[src/rtl/ccff_bitstream_loader.sv]
// Byte-stream to configuration-chain serialiser for the logic tiles (ccff_head / ccff_shift_en).
// Optional read-back verify pass from ccff_tail: define CCFF_BITSTREAM_LOADER_VERIFY_EN.
module ccff_bitstream_loader #(
  parameter int CHAIN_LEN = 64,
  parameter int CNT_W     = $clog2(CHAIN_LEN + 1)
) (
  input  logic       prog_clk,
  input  logic       pReset,
  input  logic       start,
  input  logic [7:0] s_data,
  input  logic       s_valid,
  output logic       s_ready,
  output logic       ccff_head,
  output logic       ccff_shift_en,
  input  logic       ccff_tail,
  output logic       busy,
  output logic       done,
  output logic       error
);

  // state    | meaning
  // S_IDLE   | waiting for start
  // S_LOAD   | shifting CHAIN_LEN bits into the chain
  // S_VERIFY | shifting the resent stream, comparing against ccff_tail
  // S_DONE   | one-cycle completion pulse
  typedef enum logic [1:0] {S_IDLE, S_LOAD, S_VERIFY, S_DONE} state_t;

  localparam logic [CNT_W-1:0] LP_LEN  = CNT_W'(CHAIN_LEN);
  localparam logic [CNT_W-1:0] LP_LAST = CNT_W'(CHAIN_LEN - 1);

  state_t           r_state;
  logic [7:0]       r_buf;
  logic [3:0]       r_nb;
  logic [CNT_W-1:0] r_cnt;
  logic             r_head;
  logic             r_shift_en;
  logic             r_done;
  logic             w_active;
  logic             w_accept;
  logic             w_pass_end;
  logic [3:0]       w_nb_load;

`ifdef CCFF_BITSTREAM_LOADER_VERIFY_EN
  logic r_err;
  assign error = r_err;
`else
  logic w_unused_tail;
  assign w_unused_tail = ccff_tail;
  assign error         = 1'b0;
`endif

  // r_nb counts bits still to present after the one currently on ccff_head,
  // so the buffer is only free once the last shift cycle has also ended.
  assign w_active   = (r_state == S_LOAD) || (r_state == S_VERIFY);
  assign s_ready    = w_active && (r_nb == 4'd0) && !r_shift_en && (r_cnt < LP_LEN);
  assign w_accept   = s_valid && s_ready;
  assign w_pass_end = r_shift_en && (r_cnt == LP_LAST);

  always_comb begin
    w_nb_load = 4'd8;
    if (CHAIN_LEN - int'(r_cnt) < 8) w_nb_load = 4'(CHAIN_LEN - int'(r_cnt));
  end

  always_ff @(posedge prog_clk or negedge pReset) begin
    if (!pReset) begin
      r_state    <= S_IDLE;
      r_buf      <= '0;
      r_nb       <= '0;
      r_cnt      <= '0;
      r_head     <= 1'b0;
      r_shift_en <= 1'b0;
      r_done     <= 1'b0;
`ifdef CCFF_BITSTREAM_LOADER_VERIFY_EN
      r_err      <= 1'b0;
`endif
    end else begin
      r_done <= 1'b0;
      case (r_state)
        S_IDLE: begin
          r_shift_en <= 1'b0;
          if (start) begin
            r_state <= S_LOAD;
            r_cnt   <= '0;
            r_nb    <= '0;
`ifdef CCFF_BITSTREAM_LOADER_VERIFY_EN
            r_err   <= 1'b0;
`endif
          end
        end
        S_LOAD, S_VERIFY: begin
          if (r_shift_en) r_cnt <= r_cnt + CNT_W'(1);
`ifdef CCFF_BITSTREAM_LOADER_VERIFY_EN
          if (r_state == S_VERIFY && r_shift_en && (ccff_tail != r_head)) r_err <= 1'b1;
`endif
          if (w_pass_end) begin
            r_cnt <= '0;
            if (r_state == S_VERIFY) begin
              r_state <= S_DONE;
              r_done  <= 1'b1;
            end else begin
`ifdef CCFF_BITSTREAM_LOADER_VERIFY_EN
              r_state <= S_VERIFY;
`else
              r_state <= S_DONE;
              r_done  <= 1'b1;
`endif
            end
          end
          if (r_nb != 4'd0) begin
            r_head     <= r_buf[7];
            r_buf      <= {r_buf[6:0], 1'b0};
            r_nb       <= r_nb - 4'd1;
            r_shift_en <= 1'b1;
          end else if (w_accept) begin
            r_head     <= s_data[7];
            r_buf      <= {s_data[6:0], 1'b0};
            r_nb       <= w_nb_load - 4'd1;
            r_shift_en <= 1'b1;
          end else begin
            r_shift_en <= 1'b0;
          end
        end
        S_DONE: begin
          r_shift_en <= 1'b0;
          r_state    <= S_IDLE;
        end
        default: r_state <= S_IDLE;
      endcase
    end
  end

  assign ccff_head     = r_head;
  assign ccff_shift_en = r_shift_en;
  assign busy          = (r_state != S_IDLE);
  assign done          = r_done;

endmodule

[config.mk]
export PLATFORM = ihp-sg13g2
export DESIGN_NAME = ccff_bitstream_loader
export DESIGN_NICKNAME = d
export VERILOG_FILES = /design/src/rtl/ccff_bitstream_loader.sv
export SDC_FILE = /design/constraint.sdc
export NUM_CORES = 1
export LEC_CHECK = 0
export ABC_AREA = 1
export BUFFER_PORTS_ARGS = -buffer_cell sg13g2_buf_2
export CORE_ASPECT_RATIO = 0.9
export CORE_MARGIN = 22
export CORE_UTILIZATION = 36
export CTS_CLUSTER_SIZE = 6
export DETAILED_ROUTE_END_ITERATION = 8
export GPL_TIMING_DRIVEN = 0
export HOLD_SLACK_MARGIN = 0.12
export PLACE_DENSITY = 0.67
export RECOVER_POWER = 100
export SETUP_SLACK_MARGIN = 0.02
export SLEW_MARGIN = 20
export SYNTH_ARGS = -nofsm -noshare
export SYNTH_HDL_FRONTEND = slang
export SYNTH_SLANG_ARGS = --single-unit
[constraint.sdc]
create_clock -name prog_clk -period 0.9 [get_ports prog_clk]
set_input_delay 0.09 -clock prog_clk [delete_from_list [all_inputs] [get_ports prog_clk]]
set_output_delay 0.09 -clock prog_clk [all_outputs]
set_load 0.02 [all_outputs]
Yosys cells after proc, flatten, opt, wreduce, memory -nomap -nowiden
Cells that the tools add are included.
{ "word_totals": {"word_cells": 61, "inputBits": 13, "reg_bits": 24, "out_inout_bits": 6} }
{ "classes": {"n_lt_le_gt_ge": 2, "n_reduce_logical": 19, "eq_ne": 8, "add_sub_neg": 4, "n_mux": 21} }
{ "ops": {"columns": ["cell", "n"], "rows": [
  ["32-bit by 5-bit < comparator with 1-bit output (second input constant)", 1],
  ["7-bit 2-to-1 mux", 3],
  ["4-bit 2-to-1 mux", 4],
  ["8-bit 2-to-1 mux", 2],
  ["7-bit case mux with 2 select lines", 1],
  ["4-bit case mux with 2 select lines", 1],
  ["4-bit by 1-bit subtractor with 4-bit output (second input constant)", 2],
  ["7-bit by 7-bit subtractor with 8-bit output (first input constant)", 1],
  ["7-bit by 1-bit adder with 7-bit output (second input constant)", 1],
  ["7-bit by 6-bit == test with 1-bit output (second input constant)", 1],
  ["7-bit < comparator (second input constant)", 1],
  ["1-bit 2-to-1 mux", 6],
  ["3-bit inequality test (second input constant)", 2],
  ["2-bit case mux with 3 select lines", 1],
  ["3-bit AND reduction", 2],
  ["2-bit nonzero test", 3],
  ["1-bit logical AND", 5],
  ["2-bit == test (second input constant)", 2],
  ["4-bit zero test", 1],
  ["2-bit 2-to-1 mux", 2],
  ["2-bit inequality test (second input constant)", 2],
  ["2-bit AND reduction", 2],
  ["4-bit nonzero test", 1],
  ["2-bit OR reduction", 2],
  ["other kinds (5)", 5]
]} }

Longest topological paths before layout
Gate-level depths: netlist of run 1.
{ "logic_depth": {"word_depth": 9, "ltp_mapped": 11} }

Worst setup path before layout of run 1
No wires, ideal clock.
{ "synth_path": {"path_kind": "reg2out", "startpoint": "register r_nb[2]", "endpoint": "output s_ready", "stages_incl_launch_ff": 6, "arrival_time_ns": 0.866, "slack_ns": -0.056, "n_path_buf": 2, "path_cell_list": "dfrbpq_1 nor2_1 nand3_1 buf_4 buf_1 nor4_1"} }
{ "synth_between": {"elab_chain_len": 4} }
{ "synth_lines": {"columns": ["item", "line_no", "source"], "rows": [
  ["from (decl)", "33", "logic [3:0] r_nb;"],
  ["from (signal assigned)", "112", "r_nb <= r_nb - 4'd1;"],
  ["from (signal assigned)", "117", "r_nb <= w_nb_load - 4'd1;"],
  ["4-bit zero test", "55", "assign s_ready = w_active && (r_nb == 4'd0) && !r_shift_en && (r_cnt < LP_LEN);"],
  ["1-bit logical AND (3 in a row)", "55", null],
  ["to (decl)", "12", "output logic s_ready,"]
]} }
Every way passes these cells.

Worst setup path in the final report of run 1
{ "layout_path": {"startpoint": "register r_nb[2]", "endpoint": "register r_nb[3]"} }
{ "layout_between": {"elab_chain_len": 7, "word_cells_on_any_way": 11} }
{ "layout_lines": {"columns": ["item"], "rows": [
  ["parallel branches: the longest is 7 deep, another holds 4-bit by 1-bit subtractor with 4-bit output"]
]} }
Parallel ways; which one is timed is not known.
A chain may end at the register's enable or synchronous reset.

==> out/qor.txt, run 1 <==
TAP cells -> 0
Pins Over Slew Limit -> 0
Inserted Diodes -> 0
CP Cell Sequence -> nor2_2 > nand3_1 > buf_4 > buf_16 > inv_8 > nand2_2 > nor2_2 > a21oi_2 > nand3_1 > nand3_1 > nand2_1
Crit path depth -> 11
R2R depth -> 11
Clock Tree Buf Depth -> 2
Tmin final -> 1.10 ns
wire length on Metal2 -> 2990 um
Yosys warnings -> 1
vias -> 1264
final setup fails -> 20
slowest CP cell -> dfrbpq_2
CTS clk-pin slew, worst paths -> 0.04 ns
Top-Level Pins -> 19
RePlAce Congestion -> 0.470
Synth Area per Inst -> 14.8 um2
Avg WL per Cell -> 21.7 um
total CTS buffers -> 5
top cell type's share of synthesized area -> 49.5%
total track usage -> 4.42%
CTS HTree Levels -> 2
synth-to-layout area growth -> 43.0%
Syn Nets -> 167
RSZ-0062 raised after global routing -> true
grt ovf -> 0
Post-synth top cells -> 23 x dfrbpq_1, 20 x nand2_1, 15 x inv_1, 15 x nor2_1, 14 x o21ai_1
hold_sp -> s_data[4]
CTS tree -> built
core area -> 6000 um2
Crit path buffers/inverters -> 3
row count -> 19
count leader, synth -> dfrbpq_1
die height -> 119 um
clock sink total -> 23
vias in the first global route -> 1202
Worst Setup SP -> r_nb[2]
Area after DPL -> 2560 um2
dominant synthesized flop cell -> dfrbpq_1
synthesized area -> 2280 um2
crit start category -> flip-flop
worst-margin pin slew -> 0.244 ns
Rel. slew slack -> 90.3%
failing checks -> setup timing
Worst Slack Setup Final -> -0.202 ns
DIE AREA -> 15300 um2
first-pass GRT wire length -> 7470 um
Max Cap Viol -> 0
crit end category -> flip-flop
WL Metal3 -> 1710 um
WL final -> 4880 um
Overall Power -> 5.86 mW
delay of the slowest critical-path stage -> 0.19 ns
pins over their fanout limit -> 0
hold path depth -> 3
drt first pass iters -> 4
final core utilization -> 54.3%
CP top delay family -> simple AND/OR/NAND/NOR gates
Leak -> 198 nW
Synth area leaders -> dfrbpq_1 49%, nand2_1 6.4%, o21ai_1 5.6%, nor2_1 4.8%, a21oi_1 4.4%
Avg Vias per Cell -> 5.62
CP Data Required Time -> 0.97 ns
critical path class -> reg -> reg
DP Wirelength -> 3060 um
Power Dens Cells -> 1800 nW/um2
r2r startpoint -> r_nb[2]
Max Fanout on Critical Path -> 5
Synth Register Bits -> 23
antenna violations before repair -> 0
Antenna Nets Post-Route -> 0
Fin. Hold Viols -> 0
Skew-Pair Late Insertion Delay -> 0.19 ns
1st-iter DRT viols -> 106
Initial Util -> 38.0%
DR top layer -> Metal4
synth unique cells -> 25
port bufs -> 16
Fin Setup TNS -> -2.96 ns
most frequent CP cell -> nand3_1
clk root buf -> buf_4
Tcrit/Tclk final -> 122%
Finished Cell Area -> 3260 um2
final clock skew -> 0.00858 ns
Hold Crit Class -> in -> reg
WP data arrival -> 1.17 ns
register area share after synthesis -> 49.5%
final hold slack -> 0.148 ns
Worst VDD drop -> 8220 uV
total DRC errors in the routed layout -> 0
largest net degree at the start of global routing -> 9
status -> complete, but fails checks
ratio of cells with drive above 1 in the final layout -> 45.8%
Max Fclk -> 908 MHz
Cells after Synth -> 154
dominant cell type by area after synthesis -> dfrbpq_1
Metal4 wire length -> 177 um
fin nets -> 237
die width -> 128 um
## metal layers
metal,vias to the layer above,track usage (%)
Metal1,657,-
Metal2,572,12.8
Metal3,35,5.80
Metal4,0,0
Metal5,-,0
## registers in the layout, summed over array words and instances, names as in the netlist
register,count
ccff_head,1
r_nb,4
done,1
r_cnt,7
ccff_shift_en,1
r_state,2
r_buf,7
## metrics by stage
step | std cells | setup WS, ns
6_report | 225 | -0.202
2_1_floorplan | 154 | -0.0354
4_1_cts | 218 | -0.184
3_5_place_dp | 178 | -0.629
3_3_place_gp | 170 | -0.158
5_1_grt | 225 | -0.282
## layout by cell type (no fill, tap or decap), drive strengths merged
| cell | Yosys | final |
|---|---|---|
| nand2b | 7 | 7 |
| tielo | 1 | 1 |
| xor2 | 2 | 2 |
| nor2 | 21 | 21 |
| inv | 22 | 23 |
| nor3 | 1 | 1 |
| nor2b | 3 | 3 |
| nor4 | 1 | 1 |
| xnor2 | 1 | 1 |
| nand2 | 29 | 29 |
| dfrbpq | 23 | 23 |
| nand4 | 2 | 2 |
| dlygate4sd3 | 0 | 2 |
| nand3 | 7 | 7 |
| a21o | 1 | 1 |
| o21ai | 14 | 14 |
| a21oi | 13 | 13 |
| buf | 4 | 72 |
| a22oi | 2 | 2 |
## layout make-up
| class | count | area (um2) |
|---|---|---|
| fillers | 325 | 2740 |
| plain buffers | 4 | 112 |
| multi-input cells | 104 | 1090 |
| clock inverters | 1 | 5.44 |
| repair buffers | 63 | 640 |
| clock buffers | 7 | 87.1 |
| inverters | 22 | 171 |
| flip-flops and latches | 23 | 1140 |
| tie cells | 1 | 7.26 |
## logic make-up (layout without fill, tap and decap cells)
| group | Yosys count | in the layout | synth area share, % |
|---|---|---|---|
| other cells | 1 | 1 | 0.319 |
| simple gates | 71 | 71 | 26.9 |
| compound gates | 30 | 30 | 12.7 |
| xor+xnor | 3 | 3 | 1.91 |
| flops | 23 | 23 | 49.5 |
| buf+inv | 26 | 97 | 8.61 |
## what timing repair did
item	4_1_cts	5_1_grt
pin swaps	13	18
setup endpoints to repair	24	24
hold buffers	2	0
setup buffers	31	9
endpoints found under the hold margin	2	0
resized for setup	35	22
## tightest hold or removal path, stage by stage
cell     delay, ns
buf_2         0.05
o21ai_1       0.06
a21oi_2       0.07
## report_power, final
part / switching [mW] / total [mW] / internal (mW)
sequential: 0.197 / 2.25 / 2.05
clock: 0.221 / 0.454 / 0.233
combinational: 1.58 / 3.16 / 1.57
total: 2.00 / 5.86 / 3.86
## final timing paths
kind / end / slack, ns
worst max-delay path: r_nb[3] / -0.20
worst min-delay path: r_buf[5] / 0.15
worst max register to register: r_nb[3] / -0.20
worst min register to register: r_buf[5] / 0.31
max in group asynchronous: r_buf[4] / 0.31
min in group asynchronous: r_nb[2] / 0.28
(Power assumes the default switching activity.)
==> run 2, diff against run 1 <==
- HOLD_SLACK_MARGIN: 0.12 -> 0.02
- clock period: 0.9 -> 1 ns (I/O delays scaled with it)
==> run 2 against run 1 <==
The run still ends with setup timing unresolved. Maximum frequency decreased by 5.7%. Routed wire length fell by 2.9%. Via count is 4.9% lower. Worst hold slack worse by 0.073 ns. Register-to-register slack improved by 0.03 ns. Cell area down 4.1%. Sequential share of layout area rose by 1.3 points. Clock power is 14% lower. Sequential power shrank 10%. Critical path depth up 2. Critical endpoint is now r_nb[2]. Largest power group unchanged.
==> out/qor.txt, run 2 (synthesis results as in run 1) <==
vias in the first global route -> 1258
vias -> 1202
Metal4 wire length -> 234 um
Max Cap Viol -> 0
crit start category -> flip-flop
CTS HTree Levels -> 2
die height -> 119 um
total CTS buffers -> 5
Power Dens Cells -> 1610 nW/um2
synth-to-layout area growth -> 37.1%
Inserted Diodes -> 0
1st-iter DRT viols -> 63
WL final -> 4730 um
port bufs -> 16
row count -> 19
TAP cells -> 0
antenna violations before repair -> 0
Pins Over Slew Limit -> 0
Worst Slack Setup Final -> -0.168 ns
WL Metal3 -> 1860 um
Placed Cells -> 178
DIE AREA -> 15300 um2
CTS Hold Buffers Added -> 0
clock sink total -> 23
Avg Vias per Cell -> 5.41
Tcrit/Tclk final -> 117%
failing checks -> setup timing
Fin. Hold Viols -> 0
worst-margin pin slew -> 0.247 ns
Finished Cell Area -> 3120 um2
total DRC errors in the routed layout -> 0
die width -> 128 um
first-pass GRT wire length -> 7440 um
crit end category -> flip-flop
Top-Level Pins -> 19
clk root buf -> buf_4
Worst VDD drop -> 13400 uV
RePlAce Congestion -> 0.482
Hold Crit Class -> in -> reg
CTS tree -> built
pins over their fanout limit -> 0
CTS clk-pin slew, worst paths -> 0.04 ns
most common cell after layout, fill and taps aside -> buf_1
Fillers -> 334
final hold slack -> 0.0753 ns
wire length on Metal2 -> 2640 um
Rel. slew slack -> 90.2%
drt first pass iters -> 4
Area after DPL -> 2480 um2
fin nets -> 236
top flop regs -> r_buf: 7 flops, r_cnt: 7 flops, r_nb: 4 flops
final setup fails -> 17
Seq. cell area -> 1140 um2
most frequent cells in the layout -> 42 x buf_1, 18 x dfrbpq_1, 16 x buf_2, 15 x nand2_2
largest net degree at the start of global routing -> 9
Tmin final -> 1.17 ns
WP data arrival -> 1.24 ns
RSZ-0062 raised after global routing -> true
Avg WL per Cell -> 21.3 um
DP Wirelength -> 3170 um
Clock Tree Buf Depth -> 2
Max Fanout on Critical Path -> 4
grt ovf -> 0
ratio of cells with drive above 1 in the final layout -> 35.6%
final clock skew -> 0.00527 ns
core area -> 6000 um2
status -> complete, but fails checks
Skew-Pair Late Insertion Delay -> 0.20 ns
critical path class -> reg -> reg
Leak -> 203 nW
total track usage -> 4.46%
Max Fclk -> 856 MHz
Antenna Nets Post-Route -> 0
CP Data Required Time -> 1.07 ns
multi-input logic area -> 1020 um2
Final Non-Filler Cells -> 222
Initial Util -> 38.0%
==> run 2: changes by cell type in the layout (fill, tap and decap cells not counted), moves of 3 or more <==
cell | before | now
nand2_2 | 20 | 15
a21oi_1 | 2 | 9
nand2_1 | 9 | 14
nor2_2 | 16 | 13
a21oi_2 | 11 | 4
dfrbpq_1 | 14 | 18
dfrbpq_2 | 9 | 5
nor2_1 | 5 | 8
==> run 2: cell type report <==
type	count	share of cell area [%]
Sequential cell	23	36.4
Multi-Input combinational cell	104	32.8
Timing Repair Buffer	62	19.8
Inverter	22	4.76
Buffer	4	3.60
Clock buffer	5	2.32
Tie cell	1	0.232
Clock inverter	1	0.174
==> run 2: timing repair <==
action | 4_1_cts | 5_1_grt
cloned | 0 | 0
endpoints found under the hold margin | 0 | 0
setup endpoints to repair | 20 | 24
setup buffers | 24 | 18
resized for setup | 42 | 11
pin swaps | 16 | 19
==> run 2: stage by stage <==
stage               utilization [%]  power [mW]  TNS [ns]  worst slack (ns)
floorplan                         -        3.16         0            0.0344
global placement               40.4        3.46    -0.538           -0.0664
detailed placement             41.3        3.58     -5.42            -0.506
CTS                            49.9        4.76     -1.49            -0.186
global route                   52.1        5.33     -3.61            -0.243
finish                         52.1        5.02     -1.92            -0.168
==> run 2: per-layer routing <==
| metal | part of all wire [%] | track usage (%) |
|---|---|---|
| Metal5 | 0 | 0 |
| Metal4 | 4.9 | 0.497 |
| Metal3 | 39 | 6.58 |
| Metal2 | 56 | 11.4 |
==> run 2: worst paths after layout <==
| check | start | to | slack, ns | depth (start not counted) |
|---|---|---|---|---|
| worst min register to register | r_cnt[4] | r_cnt[4] | 0.30 | 2 |
| worst max register to register | r_nb[2] | r_nb[2] | -0.17 | 13 |
| max in group asynchronous | pReset | r_cnt[3] | 0.44 | 3 |
| min in group asynchronous | pReset | r_state[1] | 0.24 | 2 |
| worst max-delay path | r_nb[2] | r_nb[2] | -0.17 | 13 |
| worst min-delay path | s_data[0] | r_buf[1] | 0.08 | 3 |
==> run 2: report_power, final <==
part	total [mW]	switching, mW	internal, mW
clock network	0.391	0.203	0.187
logic	2.61	1.29	1.32
registers	2.02	0.180	1.84
total	5.02	1.67	3.35
==> run 2: critical path, cell delays in order, from the launching register on <==
cell and delay, ns:
dfrbpq_2 0.19, nor2_2 0.06, nand3_1 0.08, buf_4 0.11, buf_16 0.08, buf_2 0.08
inv_4 0.04, a21oi_2 0.08, buf_8 0.10, inv_4 0.04, nand2_2 0.05, inv_2 0.05
nand2_1 0.06, o21ai_1 0.04
==> run 3, diff against run 2 <==
--- a/config.mk
+++ b/config.mk
@@ -17,7 +17,7 @@
 export PLACE_DENSITY = 0.67
 export RECOVER_POWER = 100
-export SETUP_SLACK_MARGIN = 0.02
 export SLEW_MARGIN = 20
 export SYNTH_ARGS = -nofsm -noshare
 export SYNTH_HDL_FRONTEND = slang
 export SYNTH_SLANG_ARGS = --single-unit
+export TNS_END_PERCENT = 10
==> constraint.sdc (replaced) <==
create_clock -name prog_clk -period 1 [get_ports prog_clk]
set_input_delay 0.2 -clock prog_clk [delete_from_list [all_inputs] [get_ports prog_clk]]
set_output_delay 0.2 -clock prog_clk [all_outputs]
set_load 0.02 [all_outputs]
==> run 3 against run 2 <==
The flow still finishes with violations (setup timing). Maximum frequency increased by 1.5%. Count of clock-buffer cells in the layout unchanged. Sequential power about the same.
==> out/qor.txt, run 3 (synthesis results as in run 1) <==
Final Non-Filler Cells -> 194
DIE AREA -> 15300 um2
r2r startpoint -> r_nb[3]
R2R depth -> 10
status -> complete, but fails checks
worst-margin pin slew -> 0.232 ns
total track usage -> 4.17%
Worst VDD drop -> 18700 uV
Inserted Diodes -> 0
WL final -> 4290 um
RSZ-0062 raised after global routing -> true
antenna violations before repair -> 0
DP Wirelength -> 3110 um
clock sink total -> 23
crit end category -> output pin
WP data arrival -> 0.95 ns
vias in the first global route -> 1134
Max Fclk -> 868 MHz
final setup fails -> 19
Rel. slew slack -> 90.7%
Antenna Nets Post-Route -> 0
Power Dens Cells -> 1590 nW/um2
Hold Crit Class -> in -> reg
first-pass GRT wire length -> 6960 um
failing checks -> setup timing
top flop regs -> r_buf: 7 flops, r_cnt: 7 flops, r_nb: 4 flops
FF-to-FF setup slack -> -0.13 ns
total DRC errors in the routed layout -> 0
Max Fanout on Critical Path -> 3
largest net degree at the start of global routing -> 9
crit start category -> flip-flop
CTS Hold Buffers Added -> 0
crit path to -> s_ready
Avg Vias per Cell -> 5.53
Worst Slack Setup Final -> -0.151 ns
1st-iter DRT viols -> 84
critical path class -> reg -> out
CTS HTree Levels -> 2
fin nets -> 208
Skew-Pair Late Insertion Delay -> 0.19 ns
vias -> 1072
Leak -> 218 nW
Tmin final -> 1.15 ns
die height -> 119 um
Worst Setup SP -> r_nb[3]
total CTS buffers -> 5
Top-Level Pins -> 19
Fin. Hold Viols -> 0
die width -> 128 um
pins over their fanout limit -> 0
final clock skew -> 0.00473 ns
clk root buf -> buf_4
ratio of cells with drive above 1 in the final layout -> 33.5%
port bufs -> 16
Pins Over Slew Limit -> 0
RePlAce Congestion -> 0.463
Clock Tree Buf Depth -> 2
Fin Setup TNS -> -1.15 ns
drt first pass iters -> 4
CP Data Required Time -> 0.80 ns
Placed Cells -> 178
Initial Util -> 38.0%
Overall Power -> 4.35 mW
CTS tree -> built
grt ovf -> 0
row count -> 19
most common cell after layout, fill and taps aside -> nand2_1
Max Cap Viol -> 0
synth-to-layout area growth -> 20.4%
Tcrit/Tclk final -> 115%
hold_sp -> s_data[0]
reg-to-reg endpoint -> r_nb[2]
core area -> 6000 um2
TAP cells -> 0
most frequent cells in the layout -> 19 x nand2_1, 18 x dfrbpq_1, 16 x buf_1, 15 x buf_2
Avg WL per Cell -> 22.1 um
CTS clk-pin slew, worst paths -> 0.04 ns
[run 3: changes by cell type in the layout (fill, tap and decap cells not counted)]
| cell | change |
|---|---|
| nor2_2 | -4 |
| buf_2 | -1 |
| buf_1 | -26 |
| inv_1 | +1 |
| nor2_1 | +4 |
| nand2_1 | +5 |
| nor2b_1 | +2 |
| buf_16 | -5 |
| buf_8 | +3 |
| inv_2 | -1 |
| buf_4 | +1 |
| nor2b_2 | -2 |
| nand2_2 | -5 |
[run 3: worst min-delay path by stage]
stage                          end  slack [ns]  cells after the start
final                     r_buf[1]        0.18                      3
after CTS                 r_buf[1]        0.19                      3
after global placement     r_nb[1]        0.29                      2
after global routing      r_buf[1]        0.19                      3
after detailed placement  r_buf[7]        0.30                      2
after floorplan           r_cnt[4]        0.28                      2
[run 3: repair_timing]
item | CTS | global route
gates resized for setup | 23 | 8
setup buffers | 9 | 3
endpoints found under the setup margin | 20 | 22
pin swaps | 1 | 11
[run 3: metal layers]
metal / GRT usage [%] / wire, um
Metal3: 5.45 / 1460
Metal2: 12.0 / 2700
Metal5: 0 / 0
Metal4: 0 / 124
[run 3: area by class of cell]
| cell class | instances | area, um2 |
|---|---|---|
| Fill cell | 366 | 3260 |
| Sequential cell | 23 | 1140 |
| Multi-Input combinational cell | 104 | 983 |
| Timing Repair Buffer | 34 | 321 |
| Inverter | 22 | 147 |
| Clock buffer | 5 | 72.6 |
| Buffer | 4 | 68.9 |
| Tie cell | 1 | 7.26 |
| Clock inverter | 1 | 5.44 |
[run 3: critical path: stages, from the launching register on]
cell,delay (ns)
dfrbpq_2,0.19
nor2_2,0.05
nand3_1,0.09
buf_4,0.11
buf_8,0.07
nor4_2,0.11
buf_2,0.13
[run 3: where the power goes]
group	internal (mW)	switching (mW)	total, mW
clock network	0.187	0.203	0.390
logic	0.865	1.10	1.96
registers	1.84	0.164	2.00
total	2.89	1.46	4.35
[run 3: per-stage QoR]
| stage | utilization [%] | worst slack, ns | cell area [um2] | hold slack (ns) |
|---|---|---|---|---|
| 3_3_place_gp | 40.6 | -0.0865 | 2430 | 0.286 |
| 6_report | 45.7 | -0.151 | 2740 | 0.184 |
| 3_5_place_dp | 41.5 | -0.513 | 2490 | 0.296 |
| 5_1_grt | 45.7 | -0.231 | 2740 | 0.192 |
| 2_1_floorplan | - | 0.0495 | 2290 | 0.275 |
| 4_1_cts | 45.9 | -0.202 | 2750 | 0.188 |
